### config.mk
export PLATFORM = asap7
export DESIGN_NAME = sata_oob
export DESIGN_NICKNAME = d
export VERILOG_FILES = /design/src/rtl/sata_oob.sv
export SDC_FILE = /design/constraint.sdc
export NUM_CORES = 1
export LEC_CHECK = 0
export ABC_AREA = 0
export BUFFER_PORTS_ARGS = -buffer_cell BUFx2_ASAP7_75t_R
export CAP_MARGIN = 20
export CORE_ASPECT_RATIO = 1.1
export CORE_MARGIN = 1.5
export CORE_UTILIZATION = 53
export CORNER = TC
export CTS_CLUSTER_DIAMETER = 40
export CTS_CLUSTER_SIZE = 12
export DETAILED_ROUTE_END_ITERATION = 12
export HOLD_SLACK_MARGIN = 8.0
export MAX_ROUTING_LAYER = M5
export PLACE_DENSITY = 0.83
export SLEW_MARGIN = 20
export SYNTH_ARGS = -nofsm -noshare
export SYNTH_HDL_FRONTEND = slang
export SYNTH_SLANG_ARGS = --single-unit
### constraint.sdc
# times in ps, capacitances in fF
create_clock -name i_clk -period 370 [get_ports i_clk]
set_input_delay 18.5 -clock i_clk [delete_from_list [all_inputs] [get_ports i_clk]]
set_output_delay 18.5 -clock i_clk [all_outputs]
set_load 2 [all_outputs]
### src/rtl/sata_oob.sv
// Host-side SATA out-of-band bring-up sequencer: COMRESET/COMWAKE exchange,
// D10.2 and ALIGN/SYNC handover, with per-phase timeout and PHY re-init request.
module sata_oob #(
  parameter logic [19:0] TIMEOUT_CYCLES = 20'd132000,
  parameter logic [3:0]  MAX_RETRIES    = 4'd8
) (
  input  logic       i_clk,
  input  logic       i_reset,
  input  logic       i_phy_ready,
  input  logic       i_tx_comfinish,
  input  logic       i_rx_cominit,
  input  logic       i_rx_comwake,
  input  logic       i_rx_align,
  input  logic       i_rx_primitive,
  output logic       o_tx_cominit,
  output logic       o_tx_comwake,
  output logic       o_tx_elecidle,
  output logic       o_tx_d10,
  output logic       o_tx_align,
  output logic       o_link_up,
  output logic       o_err,
  output logic       o_phy_reset,
  output logic [2:0] o_state
);

  typedef enum logic [2:0] {
    ST_IDLE         = 3'd0,
    ST_COMRESET     = 3'd1,
    ST_WAIT_COMINIT = 3'd2,
    ST_COMWAKE      = 3'd3,
    ST_WAIT_COMWAKE = 3'd4,
    ST_SEND_D10     = 3'd5,
    ST_SEND_ALIGN   = 3'd6,
    ST_READY        = 3'd7
  } state_t;

  state_t      state_q, state_d;
  logic [19:0] phase_cnt_q, phase_cnt_d;
  logic [3:0]  retry_q, retry_d, retry_inc;
  logic [1:0]  sync_cnt_q, sync_cnt_d;
  logic        enter, timeout, give_up, counted, after_cominit, is_sync;

  logic tx_cominit_q, tx_cominit_d;
  logic tx_comwake_q, tx_comwake_d;
  logic tx_elecidle_q, tx_elecidle_d;
  logic tx_d10_q, tx_d10_d;
  logic tx_align_q, tx_align_d;
  logic link_up_q, link_up_d;
  logic err_q, err_d;
  logic phy_reset_q, phy_reset_d;

  always_ff @(posedge i_clk) begin
    if (i_reset) begin
      state_q       <= ST_IDLE;
      phase_cnt_q   <= '0;
      retry_q       <= '0;
      sync_cnt_q    <= '0;
      tx_cominit_q  <= 1'b0;
      tx_comwake_q  <= 1'b0;
      tx_elecidle_q <= 1'b1;
      tx_d10_q      <= 1'b0;
      tx_align_q    <= 1'b0;
      link_up_q     <= 1'b0;
      err_q         <= 1'b0;
      phy_reset_q   <= 1'b0;
    end else begin
      state_q       <= state_d;
      phase_cnt_q   <= phase_cnt_d;
      retry_q       <= retry_d;
      sync_cnt_q    <= sync_cnt_d;
      tx_cominit_q  <= tx_cominit_d;
      tx_comwake_q  <= tx_comwake_d;
      tx_elecidle_q <= tx_elecidle_d;
      tx_d10_q      <= tx_d10_d;
      tx_align_q    <= tx_align_d;
      link_up_q     <= link_up_d;
      err_q         <= err_d;
      phy_reset_q   <= phy_reset_d;
    end
  end

  // enter marks any taken transition, including timeout re-entry of COMRESET,
  // so the phase counter restarts and the entry pulses fire again.
  always_comb begin
    state_d       = state_q;
    retry_d       = retry_q;
    enter         = 1'b0;
    timeout       = 1'b0;
    give_up       = 1'b0;
    retry_inc     = retry_q + 4'd1;
    counted       = (state_q != ST_IDLE) && (state_q != ST_READY);
    after_cominit = state_q inside {ST_COMWAKE, ST_WAIT_COMWAKE, ST_SEND_D10,
                                    ST_SEND_ALIGN, ST_READY};
    is_sync       = i_rx_primitive && !i_rx_align;
    if (!i_phy_ready) begin
      state_d = ST_IDLE;
      retry_d = '0;
      enter   = (state_q != ST_IDLE);
    end else if (counted && (phase_cnt_q == TIMEOUT_CYCLES - 20'd1)) begin
      timeout = 1'b1;
      enter   = 1'b1;
      if (retry_inc == MAX_RETRIES) begin
        give_up = 1'b1;
        retry_d = '0;
        state_d = ST_IDLE;
      end else begin
        retry_d = retry_inc;
        state_d = ST_COMRESET;
      end
    end else if (after_cominit && i_rx_cominit) begin
      state_d = ST_COMRESET;
      enter   = 1'b1;
    end else begin
      case (state_q)
        ST_IDLE: begin
          state_d = ST_COMRESET;
          enter   = 1'b1;
        end
        ST_COMRESET: if (i_tx_comfinish) begin
          state_d = ST_WAIT_COMINIT;
          enter   = 1'b1;
        end
        ST_WAIT_COMINIT: if (i_rx_cominit) begin
          state_d = ST_COMWAKE;
          enter   = 1'b1;
        end
        ST_COMWAKE: if (i_tx_comfinish) begin
          state_d = ST_WAIT_COMWAKE;
          enter   = 1'b1;
        end
        ST_WAIT_COMWAKE: if (i_rx_comwake) begin
          state_d = ST_SEND_D10;
          enter   = 1'b1;
        end
        ST_SEND_D10: if (i_rx_align) begin
          state_d = ST_SEND_ALIGN;
          enter   = 1'b1;
        end
        ST_SEND_ALIGN: if (is_sync && (sync_cnt_q == 2'd2)) begin
          state_d = ST_READY;
          enter   = 1'b1;
        end
        ST_READY: retry_d = '0;
        default: ;
      endcase
    end
    phase_cnt_d = (enter || !counted) ? 20'd0 : phase_cnt_q + 20'd1;
    sync_cnt_d  = (!enter && (state_q == ST_SEND_ALIGN) && is_sync) ? sync_cnt_q + 2'd1 : 2'd0;
  end

  // Outputs are decoded from the next state so they line up with state_q.
  always_comb begin
    tx_cominit_d  = enter && (state_d == ST_COMRESET);
    tx_comwake_d  = enter && (state_d == ST_COMWAKE);
    tx_elecidle_d = state_d inside {ST_IDLE, ST_COMRESET, ST_WAIT_COMINIT,
                                    ST_COMWAKE, ST_WAIT_COMWAKE};
    tx_d10_d      = (state_d == ST_SEND_D10);
    tx_align_d    = (state_d == ST_SEND_ALIGN);
    link_up_d     = (state_d == ST_READY);
    err_d         = timeout;
    phy_reset_d   = give_up;
  end

  assign o_tx_cominit  = tx_cominit_q;
  assign o_tx_comwake  = tx_comwake_q;
  assign o_tx_elecidle = tx_elecidle_q;
  assign o_tx_d10      = tx_d10_q;
  assign o_tx_align    = tx_align_q;
  assign o_link_up     = link_up_q;
  assign o_err         = err_q;
  assign o_phy_reset   = phy_reset_q;
  assign o_state       = state_q;

endmodule
==> summary.md, run 1 <==
| Metric | Value |
|---|---|
| Setup TNS | 0 ps |
| H-tree depth | 2 |
| Routed WL per cell | 1.41 µm |
| Residual DRC count | 0 |
| Register bit count reported by yosys | 37 |
| Seq/Total Area, Yosys | 41.0% |
| Drt initial violations | 22 |
| Post-Route Skew | 5.47 ps |
| Router iterations before antenna repair | 3 |
| CP Data Arrival Time | 381 ps |
| Die Span Y | 10.4 µm |
| Clock slew at reported path FFs | 34 ps |
| Initial Utilization | 56.0% |
| Gpl congestion | 0.539 |
| Number of global-route vias before repair | 1541 |
| Cells after Synth | 202 |
| DP Area | 29.2 µm² |
| Largest net degree at the start of global routing | 12 |
| Wire length on M4 | 22 µm |
| Top Metal Used | M5 |
| Number of port buffers | 18 |
| Post-DRT Antenna Nets | 0 |
| Hold Crit Class | in -> reg |
| FP Rows | 26 |
| Yosys cell types | 28 |
| Required @ worst endpoint | 412 ps |
| Max rail drop VDD | 0.00142 V |
| Nets | 237 |
| CTS Buffer Depth | 2 |
| Worst slew pin tran | 80.9 ps |
| Fillers | 256 |
| CP peak stage delay | 70 ps |
| Power density cells | 6890 mW/mm² |
| CP Capture Type | flip-flop |
| Number of diodes | 0 |
| CTS sink count | 37 |
| HPWL after DPL | 302 µm |
| Startpoint Class | flip-flop |
| Rel. slew slack | 74.7% |
| Vias/cell | 6.20 |
| DIE AREA | 101 µm² |
| Overflow after GRT | 0 |
| Post-CTS resize count | 0 |
| Most frequent cells in the layout | DFFHQNx1, BUFx2, AND3x1 |
| Die width | 9.72 µm |
| Worst path buffer plus inverter count | 0 |
| M3 wire len | 176 µm |
| Root Driver | BUFx2 |
| TritonCTS clock tree | built |
| CP dominant cell by count | OR5x1 |
| Max Cap Viol | 0 |
| Syn_area_per_cell | 0.130 µm² |
| I/O Pins | 19 |
| Crit Path Max Fanout | 4 |
| Slew Viols, Final | 0 |
| Tot GR Track Use | 6.27% |
| Routed Wire Length | 399 µm |
| Final period utilization | 91.6% |
| Fmax | 2950 MHz |
| Post-Syn Area | 26.3 µm² |
| Area Overhead vs Synth | 15.1% |
| Mapped Nets | 210 |
| Most common cell after layout, fill and taps aside | DFFHQNx1 |
| M2 wire length | 187 µm |
| First-pass GRT wire length | 646 µm |
| Top delay family on crit path | simple AND/OR/NAND/NOR gates |
| Tmin final | 339 ps |
| Yosys Warn Count | 1 |
| Later-pin clock latency in the skew report | 53 ps |
| Setup CP Type | reg -> reg |
| Fin area | 30.3 µm² |
| Status | completed |
| DR vias | 1749 |
| Area of the core region | 47.0 µm² |
| Tot Pwr | 209 µW |
| Share of cells above drive strength 1 | 29.6% |
| RSZ-0062 raised after global routing | false |
| CTS buffer count | 5 |
| Pleak | 27.9 nW |
| Hold Vio Cnt, Final | 0 |
| Crit path cell chain | OR5x1 -> OR5x1 -> OR5x1 -> OR3x1 -> XOR2x2 -> AND2x4 |
| Final Setup Violations | 0 |
| Worst path slowest cell | DFFHQNx1 |
cell families after synthesis:
family,share of synthesized area (%)
and+or+nand+nor,34.3
AOI/OAI and AO/OA,13.9
xor gates and xnor gates,4.27
DFF,41.0
buffers and inverters,6.54
layout make-up:
cell class | count | area (µm²) | area share, %
Multi-Input combinational cell | 133 | 13.8 | 45.6
Sequential cell | 37 | 10.8 | 35.6
Timing Repair Buffer | 30 | 2.38 | 7.84
Tap cell | 52 | 1.52 | 5.00
Inverter | 22 | 0.962 | 3.18
Clock buffer | 8 | 0.846 | 2.79
power by group:
part / total [mW] / switching, mW / leakage [nW] / internal [mW]
Clock: 0.0773 / 0.0384 / 1.02 / 0.0389
Sequential: 0.119 / 0.000770 / 8.09 / 0.118
Combinational: 0.0127 / 0.00688 / 18.7 / 0.00576
Total: 0.209 / 0.0460 / 27.9 / 0.163
repair_timing:
item | 4_1_cts | 5_1_grt
hold endpoints to repair | 2 | 0
hold buffers | 3 | 0
setup buffers | 0 | 0
flip-flops by register name (all words and copies together), names as in the netlist, 2 cells and up:
name / flops
phase_cnt_q: 20
o_state: 3
sync_cnt_q: 2
retry_q: 4
per-stage QoR:
step           setup slack (ps)  std cells  util, %  hold WS (ps)
2_1_floorplan              3.49        202        -          34.9
3_3_place_gp               42.0        271     62.2          53.8
3_5_place_dp               37.9        271     62.2          53.6
4_1_cts                    31.6        282     64.5          12.8
5_1_grt                    25.9        282     64.5          11.3
6_report                   31.1        282     64.5          13.3
per-layer routing:
layer	GRT usage, %	vias to the layer above
M3	8.51	61
M2	11.3	928
M4	1.97	13
M1	-	747
M6	-	0
M5	1.84	0
M7	-	-
final timing paths:
path | startpoint | cells past startpoint | slack [ps] | to
max | phase_cnt_q[2] | 6 | 31 | phase_cnt_q[19]
min reg2reg | retry_q[3] | 2 | 61 | retry_q[3]
max reg2reg | phase_cnt_q[2] | 6 | 31 | phase_cnt_q[19]
min | i_rx_cominit | 4 | 13 | retry_q[3]
cell usage after synthesis:
library cell | number | area [µm²]
INVx1 | 22 | 0.962
AOI211x1 | 3 | 0.525
AOI21x1 | 3 | 0.350
XNOR2x2 | 2 | 0.321
OA211x2 | 2 | 0.233
BUFx3 | 2 | 0.175
AND5x1 | 4 | 0.467
AO22x1 | 1 | 0.131
OR2x2 | 2 | 0.175
OR5x1 | 4 | 0.467
OR4x1 | 3 | 0.306
OA31x2 | 1 | 0.219
AND3x1 | 24 | 2.10
XOR2x2 | 5 | 0.802
AND2x2 | 11 | 0.962
AND2x4 | 1 | 0.146
OAI22x1 | 1 | 0.146
OAI21x1 | 9 | 1.05
AO32x1 | 1 | 0.117
DFFHQNx1 | 37 | 10.8
BUFx2 | 8 | 0.583
NAND2x1 | 18 | 1.57
NOR3x1 | 3 | 0.481
OA21x2 | 6 | 0.612
AO21x1 | 3 | 0.262
NOR2x1 | 9 | 0.787
OR3x1 | 11 | 0.962
AND4x1 | 6 | 0.612
worst reg2reg max path: stages, from the launching register on:
cell and delay, ps:
DFFHQNx1 70, OR5x1 53, OR5x1 51, OR5x1 61
OR3x1 38, XOR2x2 36, AND2x4 18
(Power assumes the default switching activity.)
==> run 2: changes to the inputs <==
Settings changed: BUFFER_PORTS_ARGS -buffer_cell BUFx2_ASAP7_75t_R to -buffer_cell BUFx4_ASAP7_75t_R, CAP_MARGIN 20 to 25, CORE_MARGIN 1.5 to 1.
==> run 2 against run 1 <==
Against the previous run: wire length grew 2.3%; via count grew 2.2%; largest power group unchanged; global-route usage grew 2.4 points; largest cell class unchanged; final cell count grew 0.35%; die area shrank 19%; critical endpoint unchanged.
==> summary.md, run 2 (synthesized netlist as in run 1, its figures left out) <==
| Metric | Value |
|---|---|
| Status | completed |
| Power density cells | 7130 mW/mm² (+3.6%) |
| Initial Utilization | 54.4% (-1.6 points) |
| Routed Wire Length | 408 µm (+2.3%) |
| Multi-input logic area | 13.8 µm² (unchanged) |
| Post-DRT Antenna Nets | 0 (unchanged) |
| DIE AREA | 81.9 µm² (-19%) |
| Gpl congestion | 0.509 (-5.5%) |
| Required @ worst endpoint | 411 ps (about the same) |
| M3 wire len | 211 µm (+20%) |
| Number of flip-flops in the largest register | 20 (unchanged) |
| Number of global-route vias before repair | 1693 (+9.9%) |
| Routed WL per cell | 1.44 µm (+1.9%) |
| M2 usage | 14.6% (+3.3 points) |
| CP peak stage delay | 70 ps (about the same) |
| Post-Route Skew | 6.85 ps (+1.38 ps) |
| Fmax | 2770 MHz (-6.2%) |
| First-pass GRT wire length | 717 µm (+11%) |
| Sequential Area | 10.8 µm² (unchanged) |
| Residual DRC count | 0 (unchanged) |
| HPWL after DPL | 310 µm (+2.4%) |
| CP Capture Type | flip-flop |
| DR vias | 1788 (+2.2%) |
| H-tree depth | 2 (unchanged) |
| Later-pin clock latency in the skew report | 55 ps (about the same) |
| CTS Buffer Depth | 2 (unchanged) |
| Share of cells above drive strength 1 | 29.3% (-0.31 points) |
| Worst path buffer plus inverter count | 0 (unchanged) |
| Final Setup Violations | 0 (unchanged) |
| Number of port buffers | 18 (unchanged) |
| M2 wire length | 158 µm (-16%) |
| Hold Vio Cnt, Final | 0 (unchanged) |
| Most frequent cells in the layout | DFFHQNx1, AND3x1, INVx1 |
| Hold Crit Class | in -> reg |
| Max rail drop VDD | 0.00188 V (+33%) |
| Number of setup buffers added after CTS | 0 (unchanged) |
| Number of diodes | 0 (unchanged) |
| Worst path slowest cell | OR5x1 |
| Most common cell after layout, fill and taps aside | DFFHQNx1 |
| Gr busiest metal | M2 |
| Clock slew at reported path FFs | 39 ps (+4 ps) |
| CP Data Arrival Time | 402 ps (+21 ps) |
| Post-layout util | 63.8% (-0.68 points) |
| CTS sink count | 37 (unchanged) |
| Setup TNS | 0 ps (unchanged) |
| Largest net degree at the start of global routing | 21 (+9) |
| Die Span Y | 9.39 µm (-9.6%) |
| Biggest register | phase_cnt_q |
| Area Overhead vs Synth | 17.3% |
| Slew Viols, Final | 0 (unchanged) |
| Max Cap Viol | 0 (unchanged) |
| Crit path cell chain | OR5x1 -> OR5x1 -> OR5x1 -> OR3x1 -> XOR2x2 -> AND2x4 |
| Area of the core region | 48.4 µm² (+3.0%) |
| Overflow after GRT | 0 (unchanged) |
| DP Area | 29.7 µm² (+1.5%) |
| RSZ-0062 raised after global routing | false |
| Root Driver | BUFx2 |
| M4 Usage GRT | 2.35% (+0.38 points) |
| Vias/cell | 6.32 (+1.9%) |
| Worst slew pin tran | 83.3 ps (+2.40 ps) |
| Setup CP Type | reg -> reg |
| Die width | 8.72 µm (-10%) |
| CTS buffer count | 5 (unchanged) |
| TritonCTS clock tree | built |
| CP dominant cell by count | OR5x1 |
| Tot GR Track Use | 8.71% (+2.4 points) |
| Rel. slew slack | 74.0% (-0.75 points) |
| I/O Pins | 19 (unchanged) |
| Top delay family on crit path | simple AND/OR/NAND/NOR gates |
| Crit Path Max Fanout | 6 (+2) |
| Tmin final | 361 ps (+22.3 ps) |
| Fin area | 30.9 µm² (+1.9%) |
| FP Rows | 27 (+3.8%) |
| Drt initial violations | 45 (+100%) |
| Wire length on M4 | 26 µm (+18%) |
| Router iterations before antenna repair | 4 (+1) |
| Nets | 236 (-0.42%) |
| Final period utilization | 97.6% (+6.0 points) |
| Fillers | 243 (-5.1%) |
| Startpoint Class | flip-flop |
| M3 usage | 13.6% (+5.1 points) |
| Pleak | 29.1 nW (+4.5%) |
## run 2: worst paths after layout
kind	from	endpoint	slack, ps	cells past startpoint
setup / recovery	phase_cnt_q[4]	phase_cnt_q[19]	9	6
hold / removal	i_rx_cominit	retry_q[3]	18	4
setup reg to reg	phase_cnt_q[4]	phase_cnt_q[19]	9	6
hold reg to reg	retry_q[3]	retry_q[3]	61	2
## run 2: final cells by class
type | instances | area share (%)
Clock buffer | 7 | 2.97
Sequential cell | 37 | 34.9
Tap cell | 54 | 5.10
Clock inverter | 1 | 0.236
Timing Repair Buffer | 29 | 8.92
Multi-Input combinational cell | 133 | 44.7
Inverter | 22 | 3.12
## run 2: what timing repair did
action                                 CTS  global route
hold buffers                             2             1
endpoints found under the hold margin    2             1
gates resized for setup                  0             0
## run 2: worst reg2reg max path, stage by stage, from the launching register on
cell and delay [ps]:
DFFHQNx1 69, OR5x1 70, OR5x1 56, OR5x1 61, OR3x1 38, XOR2x2 36, AND2x4 18
## run 2: stage by stage
step | hold slack (ps) | cells | setup WS (ps) | power [mW]
2_1_floorplan | 34.9 | 202 | 3.49 | 0.133
3_3_place_gp | 59.4 | 272 | 21.6 | 0.137
3_5_place_dp | 59.6 | 272 | 17.0 | 0.137
5_1_grt | 16.2 | 283 | 1.74 | 0.225
4_1_cts | 10.4 | 282 | 9.23 | 0.220
6_report | 17.7 | 283 | 8.82 | 0.220
## run 2: per-layer routing
| layer | part of all wire (%) | vias up |
|---|---|---|
| M7 | 0 | - |
| M5 | 2.9 | 0 |
| M2 | 39 | 966 |
| M6 | 0 | 0 |
| M3 | 52 | 60 |
| M4 | 6.4 | 17 |
| M1 | - | 745 |
## run 2: report_power, final
group,internal [mW],leakage (nW),switching (mW),total [mW]
Clock,0.0465,1.27,0.0415,0.0880
Sequential,0.118,8.09,0.000793,0.119
Combinational,0.00670,19.7,0.00684,0.0136
==> run 3: changes to the inputs <==
Settings changed: CORE_MARGIN 1 to 3, SETUP_SLACK_MARGIN set to 15.0.
==> run 3 against run 2 <==
Against the previous run: hold slack got worse by 5.1 ps; global-route usage fell by 4.6 points; via count fell by 3.1%; critical path depth did not move; wire length rose by 4.4%; total power fell by 9.5%; sequential cell count did not move; core utilization rose by 1.4 points; combinational power barely moved; clock power fell by 24%.
==> summary.md, run 3 (synthesized netlist as in run 1, its figures left out) <==
| Metric | Value |
|---|---|
| Status | completed |
| Gpl congestion | 0.511 (+0.24%) |
| TritonCTS clock tree | built |
| Nets | 234 (-0.85%) |
| Tot GR Track Use | 4.14% (-4.6 points) |
| Setup TNS | 0 ps (unchanged) |
| CTS buffer count | 5 (unchanged) |
| Die width | 12.7 µm (+46%) |
| CTS sink count | 37 (unchanged) |
| M2 wire length | 169 µm (+7.0%) |
| CP Launch Point | phase_cnt_q[2] |
| Share of cells above drive strength 1 | 28.6% (-0.62 points) |
| Most frequent cells in the layout | DFFHQNx1, AND3x1, INVx1 |
| Fmax | 2940 MHz (+6.2%) |
| DIE AREA | 170 µm² (+110%) |
| Number of global-route vias before repair | 1650 (-2.5%) |
| Hold Vio Cnt, Final | 0 (unchanged) |
| M3 wire len | 202 µm (-4.3%) |
| Worst path slowest cell | DFFHQNx1 |
| Rel. slew slack | 75.9% (+2.0 points) |
| Worst slew pin tran | 77.0 ps (-6.27 ps) |
| Die Span Y | 13.4 µm (+43%) |
| H-tree depth | 2 (unchanged) |
| CP Capture Type | flip-flop |
| CP peak stage delay | 69 ps (about the same) |
| Most common cell after layout, fill and taps aside | DFFHQNx1 |
| Startpoint Class | flip-flop |
| Fin worst setup slack | 29.9 ps (+21.1 ps) |
| Largest net degree at the start of global routing | 21 (unchanged) |
| Post-Route Skew | 6.05 ps (-0.801 ps) |
| CP dominant cell by count | OR5x1 |
| Worst r2r src | phase_cnt_q[2] |
| Reg-to-Reg End | phase_cnt_q[19] |
| Final period utilization | 91.9% (-5.7 points) |
| Post-Place Cells | 269 (-1.1%) |
| Biggest register | phase_cnt_q |
| Pleak | 28.4 nW (-2.5%) |
| Tmin final | 340 ps (-21.1 ps) |
| I/O Pins | 19 (unchanged) |
| Residual DRC count | 0 (unchanged) |
| Fin area | 30.4 µm² (-1.6%) |
| R2r setup slk | 30 ps (+21 ps) |
| Required @ worst endpoint | 411 ps (about the same) |
| Number of setup buffers added after CTS | 0 (unchanged) |
| Clock slew at reported path FFs | 36 ps (-3 ps) |
| Router iterations before antenna repair | 3 (-1) |
| Worst reg2reg path depth | 6 (unchanged) |
| Number of port buffers | 18 (unchanged) |
| Overflow after GRT | 0 (unchanged) |
| Routed WL per cell | 1.53 µm (+5.9%) |
| Number of flip-flops in the largest register | 20 (unchanged) |
| Later-pin clock latency in the skew report | 54 ps (about the same) |
| Initial Utilization | 56.4% (+2.1 points) |
| Area of the core region | 46.6 µm² (-3.7%) |
| DR vias | 1732 (-3.1%) |
| Min Hold Slack | 12.6 ps (-5.12 ps) |
| Top delay family on crit path | simple AND/OR/NAND/NOR gates |
| Tot Pwr | 199 µW (-9.5%) |
| Hold Crit Class | in -> reg |
| Routed Wire Length | 426 µm (+4.4%) |
| Max Cap Viol | 0 (unchanged) |
| Drt initial violations | 58 (+29%) |
| HPWL after DPL | 335 µm (+8.2%) |
| Crit path cell chain | OR5x1 -> OR5x1 -> OR5x1 -> OR3x1 -> XOR2x2 -> AND2x4 |
| Final Setup Violations | 0 (unchanged) |
| Post-layout util | 65.2% (+1.4 points) |
| Vias/cell | 6.21 (-1.7%) |
| Post-place setup slack | 36.8 ps (+19.8 ps) |
| Crit Path Max Fanout | 4 (-2) |
| Max rail drop VDD | 0.00140 V (-26%) |
| Slew Viols, Final | 0 (unchanged) |
| Worst path buffer plus inverter count | 0 (unchanged) |
| FP Rows | 26 (-3.7%) |
| DP Area | 29.5 µm² (-0.49%) |
| First-pass GRT wire length | 717 µm (unchanged) |
| Root Driver | BUFx2 |
| CP Data Arrival Time | 381 ps (-21 ps) |
| Post-DRT Antenna Nets | 0 (unchanged) |
| Top Metal Used | M5 |
| Number of diodes | 0 (unchanged) |
| Setup CP Type | reg -> reg |
| RSZ-0062 raised after global routing | false |
| CP Depth | 6 (unchanged) |
| Area Overhead vs Synth | 15.5% |
| Power density cells | 6560 mW/mm² (-8.0%) |
| CP endpoint | phase_cnt_q[19] |
| CTS Buffer Depth | 2 (unchanged) |
| Final std cells w/o fill | 279 (-1.4%) |
| Wire length on M4 | 31 µm (+19%) |
-- run 3: cell count changes in the layout (fill, tap and decap cells not counted) --
cell / change
BUFx10: +1
INVx3: +1
BUFx3: -1
BUFx24: -1
BUFx4f: -1
BUFx2: -1
-- run 3: per-layer routing --
metal / GRT usage, % / vias up
M1: - / 741
M7: - / -
M2: 6.36 / 910
M6: - / 0
M3: 6.23 / 61
M4: 1.48 / 20
M5: 1.44 / 0
-- run 3: power by group --
group          switching [mW]  internal (mW)
clock                  0.0400         0.0273
combinational         0.00686        0.00657
sequential           0.000801          0.118
total                  0.0476          0.152
-- run 3: layout make-up --
| class | instances | area, µm² |
|---|---|---|
| fillers | 252 | 16.2 |
| multi-input cells | 133 | 13.8 |
| flip-flops and latches | 37 | 10.8 |
| repair buffers | 27 | 2.60 |
| well taps | 52 | 1.52 |
| inverters | 22 | 0.962 |
| clock buffers | 6 | 0.569 |
| clock inverters | 2 | 0.146 |
-- run 3: worst register-to-register path, stage by stage (launching register included) --
cell and delay, ps:
DFFHQNx1 69, OR5x1 53, OR5x1 52, OR5x1 61
OR3x1 38, XOR2x2 37, AND2x4 18
-- run 3: worst min path at each step --
| stage | endpoint | start | depth (start not counted) |
|---|---|---|---|
| floorplan | o_link_up | i_phy_ready | 2 |
| global placement | o_state[2] | i_reset | 3 |
| detailed placement | o_state[2] | i_reset | 3 |
| CTS | o_state[2] | i_reset | 4 |
| global route | o_state[2] | i_reset | 4 |
| finish | o_state[2] | i_reset | 4 |
-- run 3: repair_timing --
action | CTS | global route
hold buffers | 2 | 0
setup endpoints to repair | 0 | 0
resized for setup | 0 | 0
endpoints found under the hold margin | 2 | 0
